--- config.mk ---
export PLATFORM = ihp-sg13g2
export DESIGN_NAME = icache_direct_mapped
export DESIGN_NICKNAME = d
export VERILOG_FILES = /design/src/rtl/lc3b_types.sv /design/src/rtl/icache_array.sv /design/src/rtl/icache_direct_mapped.sv
export SDC_FILE = /design/constraint.sdc
export NUM_CORES = 1
export LEC_CHECK = 0
export BUFFER_PORTS_ARGS = -buffer_cell sg13g2_buf_1
export CORE_MARGIN = 20
export CORE_UTILIZATION = 55
export DETAILED_ROUTE_END_ITERATION = 12
export HOLD_SLACK_MARGIN = 0.12
export PLACE_DENSITY = 0.8
export SETUP_SLACK_MARGIN = 0.4
export SLEW_MARGIN = 0
export SYNTH_ARGS = -nofsm -noshare
export SYNTH_HDL_FRONTEND = slang
export SYNTH_SLANG_ARGS = --single-unit
--- constraint.sdc ---
create_clock -name clk -period 2.35 [get_ports clk]
set_clock_uncertainty 0.1 [all_clocks]
set_input_delay 0.47 -clock clk [delete_from_list [all_inputs] [get_ports clk]]
set_output_delay 0.47 -clock clk [all_outputs]
set_load 0.03 [all_outputs]
--- src/rtl/lc3b_types.sv ---
// Shared LC-3b types plus the instruction-cache geometry, tag/index types and
// the controller state encoding.
package lc3b_types;
    localparam int ICACHE_OFFSET_BITS = 4;
    localparam int ICACHE_INDEX_BITS  = 3;
    localparam int ICACHE_NUM_SETS    = 1 << ICACHE_INDEX_BITS;
    localparam int ICACHE_TAG_BITS    = 16 - ICACHE_INDEX_BITS - ICACHE_OFFSET_BITS;

    typedef logic [127:0]                 lc3b_data;
    typedef logic [15:0]                  lc3b_word;
    typedef logic [ICACHE_TAG_BITS-1:0]   icache_tag;
    typedef logic [ICACHE_INDEX_BITS-1:0] icache_index;

    typedef enum logic {
        IDLE = 1'b0,
        FILL = 1'b1
    } icache_state;
endpackage

--- src/rtl/icache_array.sv ---
// Per-set storage: combinational read, registered write, whole-array
// synchronous clear that wins over a same-cycle write.
module icache_array #(
    parameter int WIDTH      = 1,
    parameter int DEPTH      = 8,
    parameter int INDEX_BITS = $clog2(DEPTH)
) (
    input  logic                  clk,
    input  logic                  clear,
    input  logic                  write,
    input  logic [INDEX_BITS-1:0] read_index,
    input  logic [INDEX_BITS-1:0] write_index,
    input  logic [WIDTH-1:0]      wdata,
    output logic [WIDTH-1:0]      rdata
);
    logic [WIDTH-1:0] mem [DEPTH];

    always_ff @(posedge clk) begin
        if (clear) begin
            for (int i = 0; i < DEPTH; i++) begin
                mem[i] <= '0;
            end
        end else if (write) begin
            mem[write_index] <= wdata;
        end
    end

    assign rdata = mem[read_index];
endmodule

--- src/rtl/icache_direct_mapped.sv ---
// Direct-mapped, read-only instruction cache with zero-wait hits and a
// blocking, non-cancellable line fill from the memory port.
module icache_direct_mapped
    import lc3b_types::*;
#(
    parameter int NUM_SETS    = ICACHE_NUM_SETS,
    parameter int INDEX_BITS  = ICACHE_INDEX_BITS,
    parameter int OFFSET_BITS = ICACHE_OFFSET_BITS,
    parameter int TAG_BITS    = 16 - INDEX_BITS - OFFSET_BITS
) (
    input  logic         clk,
    input  logic         rst,
    input  logic [15:0]  imem_address,
    input  logic         imem_action_stb,
    input  logic         imem_action_cyc,
    output logic [127:0] imem_rdata,
    output logic         imem_resp,
    output logic         imem_retry,
    output logic [15:0]  pmem_address,
    output logic         pmem_read,
    input  logic [127:0] pmem_rdata,
    input  logic         pmem_resp,
    output logic [15:0]  hit_count,
    output logic [15:0]  miss_count
);
    icache_state           state;
    logic                  req;
    logic                  hit;
    logic                  fill_write;
    logic [INDEX_BITS-1:0] index;
    logic [INDEX_BITS-1:0] fill_index;
    logic [TAG_BITS-1:0]   tag;
    logic [TAG_BITS-1:0]   fill_tag;
    logic [TAG_BITS-1:0]   stored_tag;
    logic                  stored_valid;
    lc3b_data              stored_data;
    logic                  unused_offset;

    assign tag           = imem_address[15 -: TAG_BITS];
    assign index         = imem_address[OFFSET_BITS +: INDEX_BITS];
    assign unused_offset = ^imem_address[OFFSET_BITS-1:0];

    // The registered fill address doubles as the latched line being filled.
    assign fill_tag   = pmem_address[15 -: TAG_BITS];
    assign fill_index = pmem_address[OFFSET_BITS +: INDEX_BITS];
    assign fill_write = (state == FILL) && pmem_resp;

    icache_array #(.WIDTH(128), .DEPTH(NUM_SETS), .INDEX_BITS(INDEX_BITS)) data_array (
        .clk(clk), .clear(rst), .write(fill_write), .read_index(index),
        .write_index(fill_index), .wdata(pmem_rdata), .rdata(stored_data)
    );

    icache_array #(.WIDTH(TAG_BITS), .DEPTH(NUM_SETS), .INDEX_BITS(INDEX_BITS)) tag_array (
        .clk(clk), .clear(rst), .write(fill_write), .read_index(index),
        .write_index(fill_index), .wdata(fill_tag), .rdata(stored_tag)
    );

    icache_array #(.WIDTH(1), .DEPTH(NUM_SETS), .INDEX_BITS(INDEX_BITS)) valid_array (
        .clk(clk), .clear(rst), .write(fill_write), .read_index(index),
        .write_index(fill_index), .wdata(1'b1), .rdata(stored_valid)
    );

    assign req        = imem_action_stb & imem_action_cyc;
    assign hit        = req & stored_valid & (stored_tag == tag);
    assign imem_resp  = ~rst & (state == IDLE) & hit;
    assign imem_retry = ~rst & req & ~imem_resp;
    assign imem_rdata = imem_resp ? stored_data : '0;

    // Once FILL is entered only pmem_resp or reset can leave it, so the
    // memory-side request stays stable regardless of the CPU inputs.
    always_ff @(posedge clk) begin
        if (rst) begin
            state        <= IDLE;
            pmem_read    <= 1'b0;
            pmem_address <= '0;
            hit_count    <= '0;
            miss_count   <= '0;
        end else begin
            if (imem_resp && hit_count != 16'hFFFF) begin
                hit_count <= hit_count + 16'd1;
            end
            case (state)
                IDLE: begin
                    if (req && !hit) begin
                        state        <= FILL;
                        pmem_read    <= 1'b1;
                        pmem_address <= {tag, index, {OFFSET_BITS{1'b0}}};
                        if (miss_count != 16'hFFFF) begin
                            miss_count <= miss_count + 16'd1;
                        end
                    end
                end
                FILL: begin
                    if (pmem_resp) begin
                        state     <= IDLE;
                        pmem_read <= 1'b0;
                    end
                end
                default: state <= IDLE;
            endcase
        end
    end
endmodule

==> results.md, run 1 <==
* CP startpoint kind: input port
* Via density at 5.99
* Vias at 47,800
* WL final at 225 mm
* Mean area per synthesized cell at 17.4 sq um
* Max stage delay on crit path at 0.20 ns
* Vias in the first global route at 47,200
* Count of different cell masters after synthesis at 32
* Slew of the pin with the lowest slew margin at 0.431 ns
* R2R depth at 24
* Share of layout cells above drive strength 1 at 9.43%
* Worst skew pair latency at 0.42 ns
* Final non-filler cell total at 7,978
* Num CTS Buffers at 193
* Placed cell count at 7,712
* Clock tree root buffer cell: buf_16
* Crit path DAT at 2.30 ns
* Reg2reg end: miss_count[11]
* Hpwl dp at 161 mm
* LEAKAGE at 4530 nW
* Logic pwr share at 3.8%
* Top cell by count, worst path: buf_16
* H-tree depth at 5
* DR pass1 iterations at 5
* Clk pin slew, worst setup/hold paths at 0.02 ns
* Gr ovfl total at 0
* Max Cap Viol at 0
* Clock share of power at 40.2%
* Drt drc at 0
* # nets final at 8,112
* Multi-input gate area at 43,100 sq um
* Die footprint at 228,000 sq um
* Core Area at 188,000 sq um
* Crit Path Max Fanout at 7
* Pins Over Slew Limit at 0
* Register area share after synthesis at 53.6%
* NetSw at 0.00731 W
* GR Util All Layers at 12.0%
* CP Capture Type: output pin
* Die Ht at 477 um
* Fillers at 7,977
* Post-route setup TNS at -75.42 ns
* Sink Count at 1,150
* Final setup vio count at 175
* Largest net degree at the start of global routing at 17
* Final ANT Viol Nets at 0
* Antenna diode count at 0
* Max Fclk at 0.348 GHz
* Io pins at 328
* CTS tree: done
* Tapcell count at 0
* Period utilization at 122%
* Final hold vios at 0
* Power Internal at 0.0403 W
* Hold Worst Slack at 0.193 ns
* #FFs+latches synth at 1,150
* Violated checks: max-fanout violations, negative setup slack
* PD cells at 363 nW/um^2
* Wirelength per Cell at 28.2 um
* FP Rows at 114
* Max rail drop VDD at 24.5 mV
* CP Class: in2out
* RSZ-0062 raised after global routing: true
* Setup ws final at -0.525 ns
* Pins over their fanout limit at 1
* IO buf count at 319
* First-pass GRT wire length at 335 mm
* Die Wd at 477 um
* Antenna violations before repair at 1
* WHS Endpoint: tag_array.mem[2][4]
* Share of total power in sequential cells at 56.0%
* Min-Delay Path Class: reg2reg
* Final worst path period need at 2.87 ns
* First DRT Iteration DRCs at 2,806
* Mapped cell area at 105,000 sq um
* Initial Utilization at 55.9%
* Rel. slew slack at 82.8%
* Post-Syn Instances at 6,052
* Worst r2r src: tag_array.mem[3][2]
* Area grow syn2layout at 24.9%
* Worst hold stages at 2
* CP Data Required Time at 1.78 ns
* R2R Setup Slk at -0.23 ns
* Yosys warning count at 1
* Status: finished with violations
* Hold_sp: tag_array.mem[2][4]
* FF/Latch Area at 56,300 sq um
* CP Cell Sequence: buf_16 -> buf_16 -> buf_16 -> buf_16 -> buf_1 -> mux2_1 -> mux4_1 -> xnor2_1 -> nand4_1 -> nor4_2 -> nand2_2 -> buf_8 -> buf_16 -> buf_1 -> nor2_1 -> buf_2
* Sw frac at 15.3%
* GPL Wtd Cong at 0.506
* Slowest cell on crit path: mux4_1
* Clock tree buffer depth at 4
critical path, delay by kind of cell:
kind	cells	cell delay [ns]
XOR/XNOR	1	0.10
AND/OR/NAND/NOR	4	0.57
multiplexers	2	0.36
buffers and inverters	9	0.77
worst max path at each step:
stage	to	from	cells after the start	slack [ns]
after floorplan	imem_rdata[10]	imem_address[6]	11	-0.13
after global placement	imem_rdata[47]	imem_address[6]	15	-0.61
after detailed placement	imem_rdata[22]	imem_address[6]	15	-0.65
after CTS	imem_rdata[78]	imem_address[6]	15	-0.52
after global routing	imem_rdata[78]	imem_address[6]	15	-0.70
final	imem_rdata[38]	imem_address[6]	16	-0.52
sequential cells by signal, indices dropped and copies added, names as in the netlist:
signal / flops
state: 1
hit_count: 16
valid_array.mem: 8
data_array.mem: 1024
miss_count: 16
pmem_read: 1
pmem_address: 12
tag_array.mem: 72
area by class of cell:
type / count / area share [%]
flip-flops and latches: 1150 / 42.9
multi-input cells: 4215 / 32.8
repair buffers: 1237 / 10.6
clock buffers: 209 / 7.22
tie cells: 1154 / 6.38
inverters: 12 / 0.0539
clock inverters: 1 / 0.00553
kinds of logic (layout without fill, tap and decap cells):
kind of cell | after synthesis | in the layout | synth area share (%)
AND/OR/NAND/NOR | 2619 | 2619 | 19.0
AO/OA/AOI/OAI | 1258 | 1258 | 10.9
flip-flops | 1150 | 1150 | 53.6
buffers and inverters | 685 | 1459 | 5.66
multiplexers | 329 | 329 | 10.8
XOR/XNOR | 9 | 9 | 0.124
other | 2 | 1154 | 0.0138
power groups by stage:
stage                     combinational (W)  clock (W)  sequential (W)
after floorplan                     0.00128          0          0.0269
after global placement              0.00164          0          0.0269
after detailed placement            0.00167          0          0.0269
after CTS                           0.00171     0.0192          0.0267
after global routing                0.00192     0.0199          0.0267
final                               0.00179     0.0192          0.0267
synth_stat cells:
library cell | number | area share (%)
nand2b_1 | 5 | 0.043
buf_8 | 8 | 0.18
a21o_1 | 8 | 0.097
nor2b_1 | 170 | 1.5
a21oi_1 | 143 | 1.2
inv_1 | 12 | 0.062
nand4_1 | 20 | 0.21
buf_2 | 227 | 2.0
nor3_1 | 13 | 0.11
and4_1 | 5 | 0.069
and3_1 | 5 | 0.060
o21ai_1 | 1107 | 9.6
nor2_1 | 77 | 0.53
mux2_1 | 60 | 1.0
nor4_2 | 3 | 0.062
tielo | 1 | 0.0069
tiehi | 1 | 0.0069
nor4_1 | 2 | 0.021
buf_16 | 9 | 0.39
xnor2_1 | 9 | 0.12
or3_1 | 8 | 0.097
nand3_1 | 11 | 0.095
or4_1 | 1 | 0.014
nand2_2 | 1 | 0.010
nand2_1 | 2203 | 15
dfrbpq_1 | 1150 | 54
and2_1 | 15 | 0.13
or2_1 | 1 | 0.0086
mux4_1 | 269 | 9.7
buf_4 | 16 | 0.22
buf_1 | 413 | 2.9
nor2_2 | 79 | 0.82
per-stage QoR:
stage	utilization (%)	area [sq um]	worst slack [ns]	power, W
after floorplan	-	114000	-0.127	0.0282
after global placement	62.7	118000	-0.608	0.0285
after detailed placement	62.7	118000	-0.654	0.0286
after CTS	68.8	130000	-0.517	0.0476
after global routing	69.8	131000	-0.701	0.0485
final	69.8	131000	-0.525	0.0477
cell usage in the layout, fill, tap and decap left out, types with 5 or more instances in the layout:
master	synthesis	layout
nand3_1	11	11
and4_1	5	5
and2_1	15	14
buf_8	8	187
dlygate4sd3_1	0	17
buf_16	9	243
or3_1	8	8
nor2b_1	170	169
and3_1	5	5
xnor2_1	9	9
mux2_1	60	60
nor4_2	3	5
nand4_1	20	20
inv_1	12	11
buf_2	227	150
dfrbpq_1	1150	1150
nor2_1	77	35
mux4_1	269	269
buf_1	413	821
a21o_1	8	8
nand2_1	2203	2202
nor3_1	13	5
buf_4	16	28
tiehi	1	1150
o21ai_1	1107	1107
nor2_2	79	121
nor3_2	0	8
a21oi_1	143	140
metal layers:
metal	GRT usage, %	wire length, um	vias to the layer above
Metal2	30.6	121000	22100
Metal3	18.3	92400	1623
Metal5	0	274	-
Metal1	-	-	24000
Metal4	0.270	11400	19
what timing repair did:
action / in CTS / in global routing
setup buffers: 21 / 18
gates resized for setup: 321 / 197
pin swaps: 9 / 44
setup endpoints to repair: 186 / 271
hold endpoints to repair: 56 / 0
hold buffers: 17 / 0
Note: power is estimated with default switching activity, not from simulation.
==> run 2, diff against run 1 <==
Settings changed: CORE_UTILIZATION 55 to 47, PLACE_DENSITY 0.8 to unset, PLACE_DENSITY_LB_ADDON set to 0.12, SLEW_MARGIN 0 to 10.
==> run 2 against run 1 <==
  * The run still ends with max-fanout violations, negative setup slack unresolved
  * Sequential cell count is the same
  * Critical path depth shrank 1
  * Clock power is essentially flat
  * Register-to-register slack gained 0.76 ns
  * Setup slack gained 0.032 ns
  * Routed wire length shrank 5.4%
  * Sequential share of layout area grew 0.056 points
  * Critical endpoint is now imem_rdata[8]
==> results.md, run 2 (synthesis results as in run 1) <==
* CP Cell Sequence: buf_16 -> buf_1 -> mux2_1 -> mux4_1 -> xnor2_1 -> nand4_1 -> nor4_2 -> nand2_2 -> buf_8 -> buf_4 -> buf_8 -> buf_16 -> buf_16 -> nor2_2 -> buf_8
* Hpwl dp at 161 mm (about the same)
* R2R Setup Slk at 0.53 ns (+0.76 ns)
* IO buf count at 319 (unchanged)
* Hold_sp: data_array.mem[2][48]
* Hold Worst Slack at 0.194 ns (+0.00110 ns)
* Crit Path Max Fanout at 8 (+1)
* Clock tree root buffer cell: buf_16
* Crit path DAT at 2.27 ns (-0.03 ns)
* Clock tree buffer depth at 4 (unchanged)
* Status: finished with violations
* Max rail drop VDD at 13.5 mV (-45%)
* Tapcell count at 0 (unchanged)
* GR Util All Layers at 10.2% (-1.8 points)
* LEAKAGE at 6460 nW (+42%)
* CP Class: in2out
* Sink Count at 1,150 (unchanged)
* PD cells at 363 nW/um^2 (about the same)
* Die Wd at 513 um (+7.5%)
* Area grow syn2layout at 24.8%
* Biggest register: data_array.mem
* RSZ-0062 raised after global routing: true
* Pins Over Slew Limit at 0 (unchanged)
* Clk pin slew, worst setup/hold paths at 0.02 ns (about the same)
* Routed Metal2 length at 114 mm (-5.4%)
* Worst skew pair latency at 0.42 ns (about the same)
* Rel. slew slack at 83.7% (+0.86 points)
* Most frequent cells in the layout: nand2_1 (2,203), tiehi (1,150), dfrbpq_1 (1,141)
* Largest net degree at the start of global routing at 17 (unchanged)
* Reg2reg end: hit_count[2]
* Share of layout cells above drive strength 1 at 9.69% (+0.27 points)
* CP Capture Type: output pin
* Drt drc at 0 (unchanged)
* Via density at 5.57 (-6.9%)
* First DRT Iteration DRCs at 1,797 (-36%)
* Vias in the first global route at 46,600 (-1.3%)
* Io pins at 328 (unchanged)
* Setup crit start: imem_address[6]
* Max Fclk at 0.352 GHz (+1.1%)
* Slew of the pin with the lowest slew margin at 0.409 ns (-0.0216 ns)
* Period utilization at 121% (-1.3 points)
* Metal4 WL at 3.29 mm (-71%)
* Core Area at 222,000 sq um (+18%)
* Max stage delay on crit path at 0.20 ns (about the same)
* Num CTS Buffers at 193 (unchanged)
* Violated checks: max-fanout violations, negative setup slack
* FP Rows at 124 (+8.8%)
* Final ANT Viol Nets at 0 (unchanged)
* CP startpoint kind: input port
* Cell Area, Placed at 119,000 sq um (+0.54%)
* Antenna violations before repair at 1 (unchanged)
* WHS Endpoint: data_array.mem[2][48]
* CP Data Required Time at 1.78 ns (about the same)
* Final setup vio count at 130 (-26%)
* Final worst path period need at 2.84 ns (-0.0315 ns)
* GPL Wtd Cong at 0.495 (-2.2%)
* DR pass1 iterations at 5 (unchanged)
* Pins over their fanout limit at 1 (unchanged)
* Metal3 WL at 95.0 mm (+2.9%)
* Max Cap Viol at 0 (unchanged)
* Gr ovfl total at 0 (unchanged)
* First-pass GRT wire length at 326 mm (-2.7%)
* Worst r2r src: tag_array.mem[3][6]
* Min-Delay Path Class: reg2reg
* Worst hold stages at 2 (unchanged)
* Final hold vios at 0 (unchanged)
* Most common cell after layout, fill and taps aside: nand2_1
* Fillers at 11,400 (+43%)
* CTS tree: done
* Wirelength per Cell at 26.4 um (-6.3%)
* Setup ws final at -0.493 ns (+0.0315 ns)
* Die Ht at 513 um (+7.5%)
* Antenna diode count at 0 (unchanged)
* Largest registers: data_array.mem x1024, tag_array.mem x72
* WL final at 212 mm (-5.4%)
* H-tree depth at 5 (unchanged)
* Initial Utilization at 47.4% (-8.4 points)
* # nets final at 8,181 (+0.85%)
* Vias at 44,800 (-6.1%)
* R2R depth at 11 (-54%)
* Slowest cell on crit path: mux4_1
* Die footprint at 263,000 sq um (+16%)
* Final Cell Area at 131,000 sq um (-0.10%)
* Number of flip-flops in the largest register at 1,024 (unchanged)
-- run 2: changes by cell type in the layout (fill, tap and decap cells not counted), sizes merged --
cell	previous run	this run
buf	1429	1446
dlygate4sd3	17	69
-- run 2: worst max path at each step --
stage                     slack (ns)  cells after the start              to
final                          -0.49                     15   imem_rdata[8]
after global routing           -0.65                     11  imem_rdata[72]
after CTS                      -0.48                     11  imem_rdata[34]
after detailed placement       -0.78                     13  imem_rdata[12]
after global placement         -0.75                     13  imem_rdata[12]
after floorplan                -0.13                     11  imem_rdata[10]
-- run 2: what timing repair did --
action | 4_1_cts | 5_1_grt
pin swaps | 23 | 10
setup buffers | 7 | 11
resized for setup | 321 | 55
endpoints found under the hold margin | 352 | 0
endpoints found under the setup margin | 146 | 147
hold buffers | 69 | 0
-- run 2: final cells by class --
type                       count  area (sq um)  area share [%]
tie                         1154          8380            6.38
multi-input combinational   4215         43000            32.8
clock buffer                 209          9480            7.23
timing repair buffer        1306         13900            10.6
sequential                  1150         56400            43.0
inverter                      12          70.8          0.0539
clock inverter                 1          7.26         0.00553
-- run 2: critical path, delay by kind of cell --
kind | cells | cell delay, ns
XOR/XNOR | 1 | 0.11
buffers and inverters | 8 | 0.72
multiplexers | 2 | 0.39
AND/OR/NAND/NOR | 4 | 0.58
-- run 2: routing by layer --
metal	vias to the layer above	GRT usage (%)	share of wire (%)
Metal5	-	0	0.011
Metal4	4	0.0907	1.5
Metal3	504	16.8	45
Metal2	20200	24.6	54
Metal1	24200	-	-
-- run 2: per-stage QoR --
step / instances / setup slack [ns] / utilization, % / total power, W / setup TNS [ns]
2_1_floorplan: 7204 / -0.127 / - / 0.0282 / -14.77
3_3_place_gp: 7748 / -0.753 / 53.5 / 0.0286 / -76.06
3_5_place_dp: 7750 / -0.781 / 53.5 / 0.0286 / -84.10
4_1_cts: 8036 / -0.476 / 59.0 / 0.0478 / -52.93
5_1_grt: 8047 / -0.645 / 59.2 / 0.0487 / -72.37
6_report: 8047 / -0.493 / 59.2 / 0.0476 / -47.14
-- run 2: power breakdown --
| group | internal [W] | switching (W) | total [W] |
|---|---|---|---|
| Combinational | 0.000789 | 0.000994 | 0.00178 |
| Sequential | 0.0266 | 0.0000356 | 0.0267 |
| Clock | 0.0129 | 0.00623 | 0.0192 |
==> run 3, diff against run 2 <==
Settings changed: RECOVER_POWER set to 50.
==> run 3 against run 2 <==
  * The flow still finishes with violations (max-fanout violations, negative setup slack)
  * Highest routed layer unchanged
  * Final area decreased by 0.80%
  * Cell count unchanged
  * Global-route usage unchanged
  * Clock power about the same
  * Sequential cell count unchanged
  * Sequential power about the same
  * Largest power group unchanged
  * Hold slack about the same
  * Critical endpoint unchanged
  * Register-to-register slack got worse by 0.27 ns
  * Fmax decreased by 0.42%
==> results.md, run 3 (synthesis results as in run 1) <==
* Worst skew pair latency at 0.42 ns (about the same)
* Hold Worst Slack at 0.194 ns (-0.000480 ns)
* Clk pin slew, worst setup/hold paths at 0.03 ns (about the same)
* CP startpoint kind: input port
* PD cells at 366 nW/um^2 (+0.80%)
* Die Wd at 513 um (unchanged)
* Vias at 44,900 (+0.062%)
* Die Ht at 513 um (unchanged)
* Most common cell after layout, fill and taps aside: nand2_1
* Rel. slew slack at 83.3% (-0.41 points)
* Wirelength per Cell at 26.4 um (about the same)
* Period utilization at 121% (+0.51 points)
* RSZ-0062 raised after global routing: true
* Worst hold stages at 2 (unchanged)
* CP Capture Type: output pin
* Num CTS Buffers at 193 (unchanged)
* Antenna diode count at 0 (unchanged)
* WL final at 212 mm (about the same)
* FP Rows at 124 (unchanged)
* Crit Path Max Fanout at 8 (unchanged)
* Die footprint at 263,000 sq um (unchanged)
* Clock tree root buffer cell: buf_16
* Vias in the first global route at 46,600 (unchanged)
* Status: finished with violations
* GR Util All Layers at 10.2% (unchanged)
* Routed Metal2 length at 114 mm (about the same)
* DR pass1 iterations at 5 (unchanged)
* Final ANT Viol Nets at 0 (unchanged)
* R2R Setup Slk at 0.26 ns (-0.27 ns)
* Hold_sp: tag_array.mem[5][0]
* R2R depth at 9 (-2)
* Max rail drop VDD at 11.6 mV (-14%)
* Clock tree buffer depth at 4 (unchanged)
* # nets final at 8,181 (unchanged)
* H-tree depth at 5 (unchanged)
* Final setup vio count at 130 (unchanged)
* Crit path DAT at 2.28 ns (about the same)
* WHS Endpoint: tag_array.mem[5][0]
* Slew of the pin with the lowest slew margin at 0.419 ns (+0.0104 ns)
* CP Data Required Time at 1.78 ns (about the same)
* Metal3 WL at 95.0 mm (about the same)
* CP Class: in2out
* Initial Utilization at 47.4% (unchanged)
* Number of flip-flops in the largest register at 1,024 (unchanged)
* Setup ws final at -0.505 ns (-0.0119 ns)
* Antenna violations before repair at 2 (+1)
* Gr ovfl total at 0 (unchanged)
* Share of layout cells above drive strength 1 at 8.29% (-1.4 points)
* Min-Delay Path Class: reg2reg
* Via density at 5.58 (about the same)
* Worst r2r src: state
* Final worst path period need at 2.85 ns (+0.0119 ns)
* Pins over their fanout limit at 1 (unchanged)
* Overall power at 0.0476 W (about the same)
* Final hold vios at 0 (unchanged)
* Hpwl dp at 161 mm (unchanged)
* Max Fclk at 0.350 GHz (-0.42%)
* Area grow syn2layout at 23.8%
* Largest registers: data_array.mem x1024, tag_array.mem x72
* Pins Over Slew Limit at 0 (unchanged)
* First DRT Iteration DRCs at 1,812 (+0.83%)
* CTS tree: done
* Violated checks: max-fanout violations, negative setup slack
* Tapcell count at 0 (unchanged)
* Drt drc at 0 (unchanged)
* IO buf count at 319 (unchanged)
* Biggest register: data_array.mem
* Metal4 WL at 3.28 mm (-0.21%)
* Final core utilization at 58.7% (-0.47 points)
* LEAKAGE at 6470 nW (+0.22%)
* Top routing layer in use: Metal5
* Io pins at 328 (unchanged)
* Most frequent cells in the layout: nand2_1 (2,203), tiehi (1,150), dfrbpq_1 (1,141)
* Reg2reg end: data_array.mem[7][77]
* GPL Wtd Cong at 0.495 (unchanged)
* Sink Count at 1,150 (unchanged)
* Largest net degree at the start of global routing at 17 (unchanged)
* First-pass GRT wire length at 326 mm (unchanged)
* Max Cap Viol at 0 (unchanged)
* Core Area at 222,000 sq um (unchanged)
[run 3: cell type report]
cell class | count | area, sq um
clock inverters | 1 | 7.26
fillers | 11500 | 91500
flip-flops and latches | 1150 | 56400
inverters | 12 | 70.8
tie cells | 1154 | 8380
clock buffers | 209 | 9480
multi-input cells | 4215 | 43000
repair buffers | 1306 | 12800
[run 3: power breakdown]
part | internal, W | switching [W]
sequential | 0.0266 | 0.0000356
clock | 0.0129 | 0.00624
combinational | 0.000780 | 0.000992
[run 3: worst max-delay path: stages]
cell	delay (ns)
buf_16	0.05
buf_1	0.12
mux2_1	0.19
mux4_1	0.20
xnor2_1	0.11
nand4_1	0.19
nor4_2	0.18
nand2_2	0.13
buf_8	0.13
buf_4	0.09
buf_8	0.07
buf_16	0.07
buf_16	0.08
nor2_2	0.09
buf_8	0.11
[run 3: worst max path at each step]
stage | to | slack (ns) | cells past startpoint | start
3_3_place_gp | imem_rdata[12] | -0.75 | 13 | imem_address[6]
6_report | imem_rdata[8] | -0.50 | 15 | imem_address[6]
2_1_floorplan | imem_rdata[10] | -0.13 | 11 | imem_address[6]
4_1_cts | imem_rdata[34] | -0.48 | 11 | tag_array.mem[7][4]
5_1_grt | imem_rdata[72] | -0.65 | 11 | tag_array.mem[3][7]
3_5_place_dp | imem_rdata[12] | -0.78 | 13 | imem_address[6]
[run 3: per-stage QoR]
stage | setup TNS [ns] | worst slack [ns] | area, sq um | std cells
6_report | -46.85 | -0.505 | 130000 | 8047
4_1_cts | -52.93 | -0.476 | 131000 | 8036
5_1_grt | -72.37 | -0.645 | 130000 | 8047
2_1_floorplan | -14.77 | -0.127 | 114000 | 7204
3_3_place_gp | -76.06 | -0.753 | 119000 | 7748
3_5_place_dp | -84.10 | -0.781 | 119000 | 7750
[run 3: repair_timing]
item,in CTS,in global routing
setup endpoints to repair,146,147
hold buffers,69,0
gates resized for setup,321,55
hold endpoints to repair,352,0
pin swaps,23,10
setup buffers,7,11
[run 3: routing by layer]
metal   track usage, %  vias to the layer above
Metal2            24.6                    20200
Metal4          0.0907                        6
Metal1               -                    24200
Metal5               0                        -
Metal3            16.8                      492
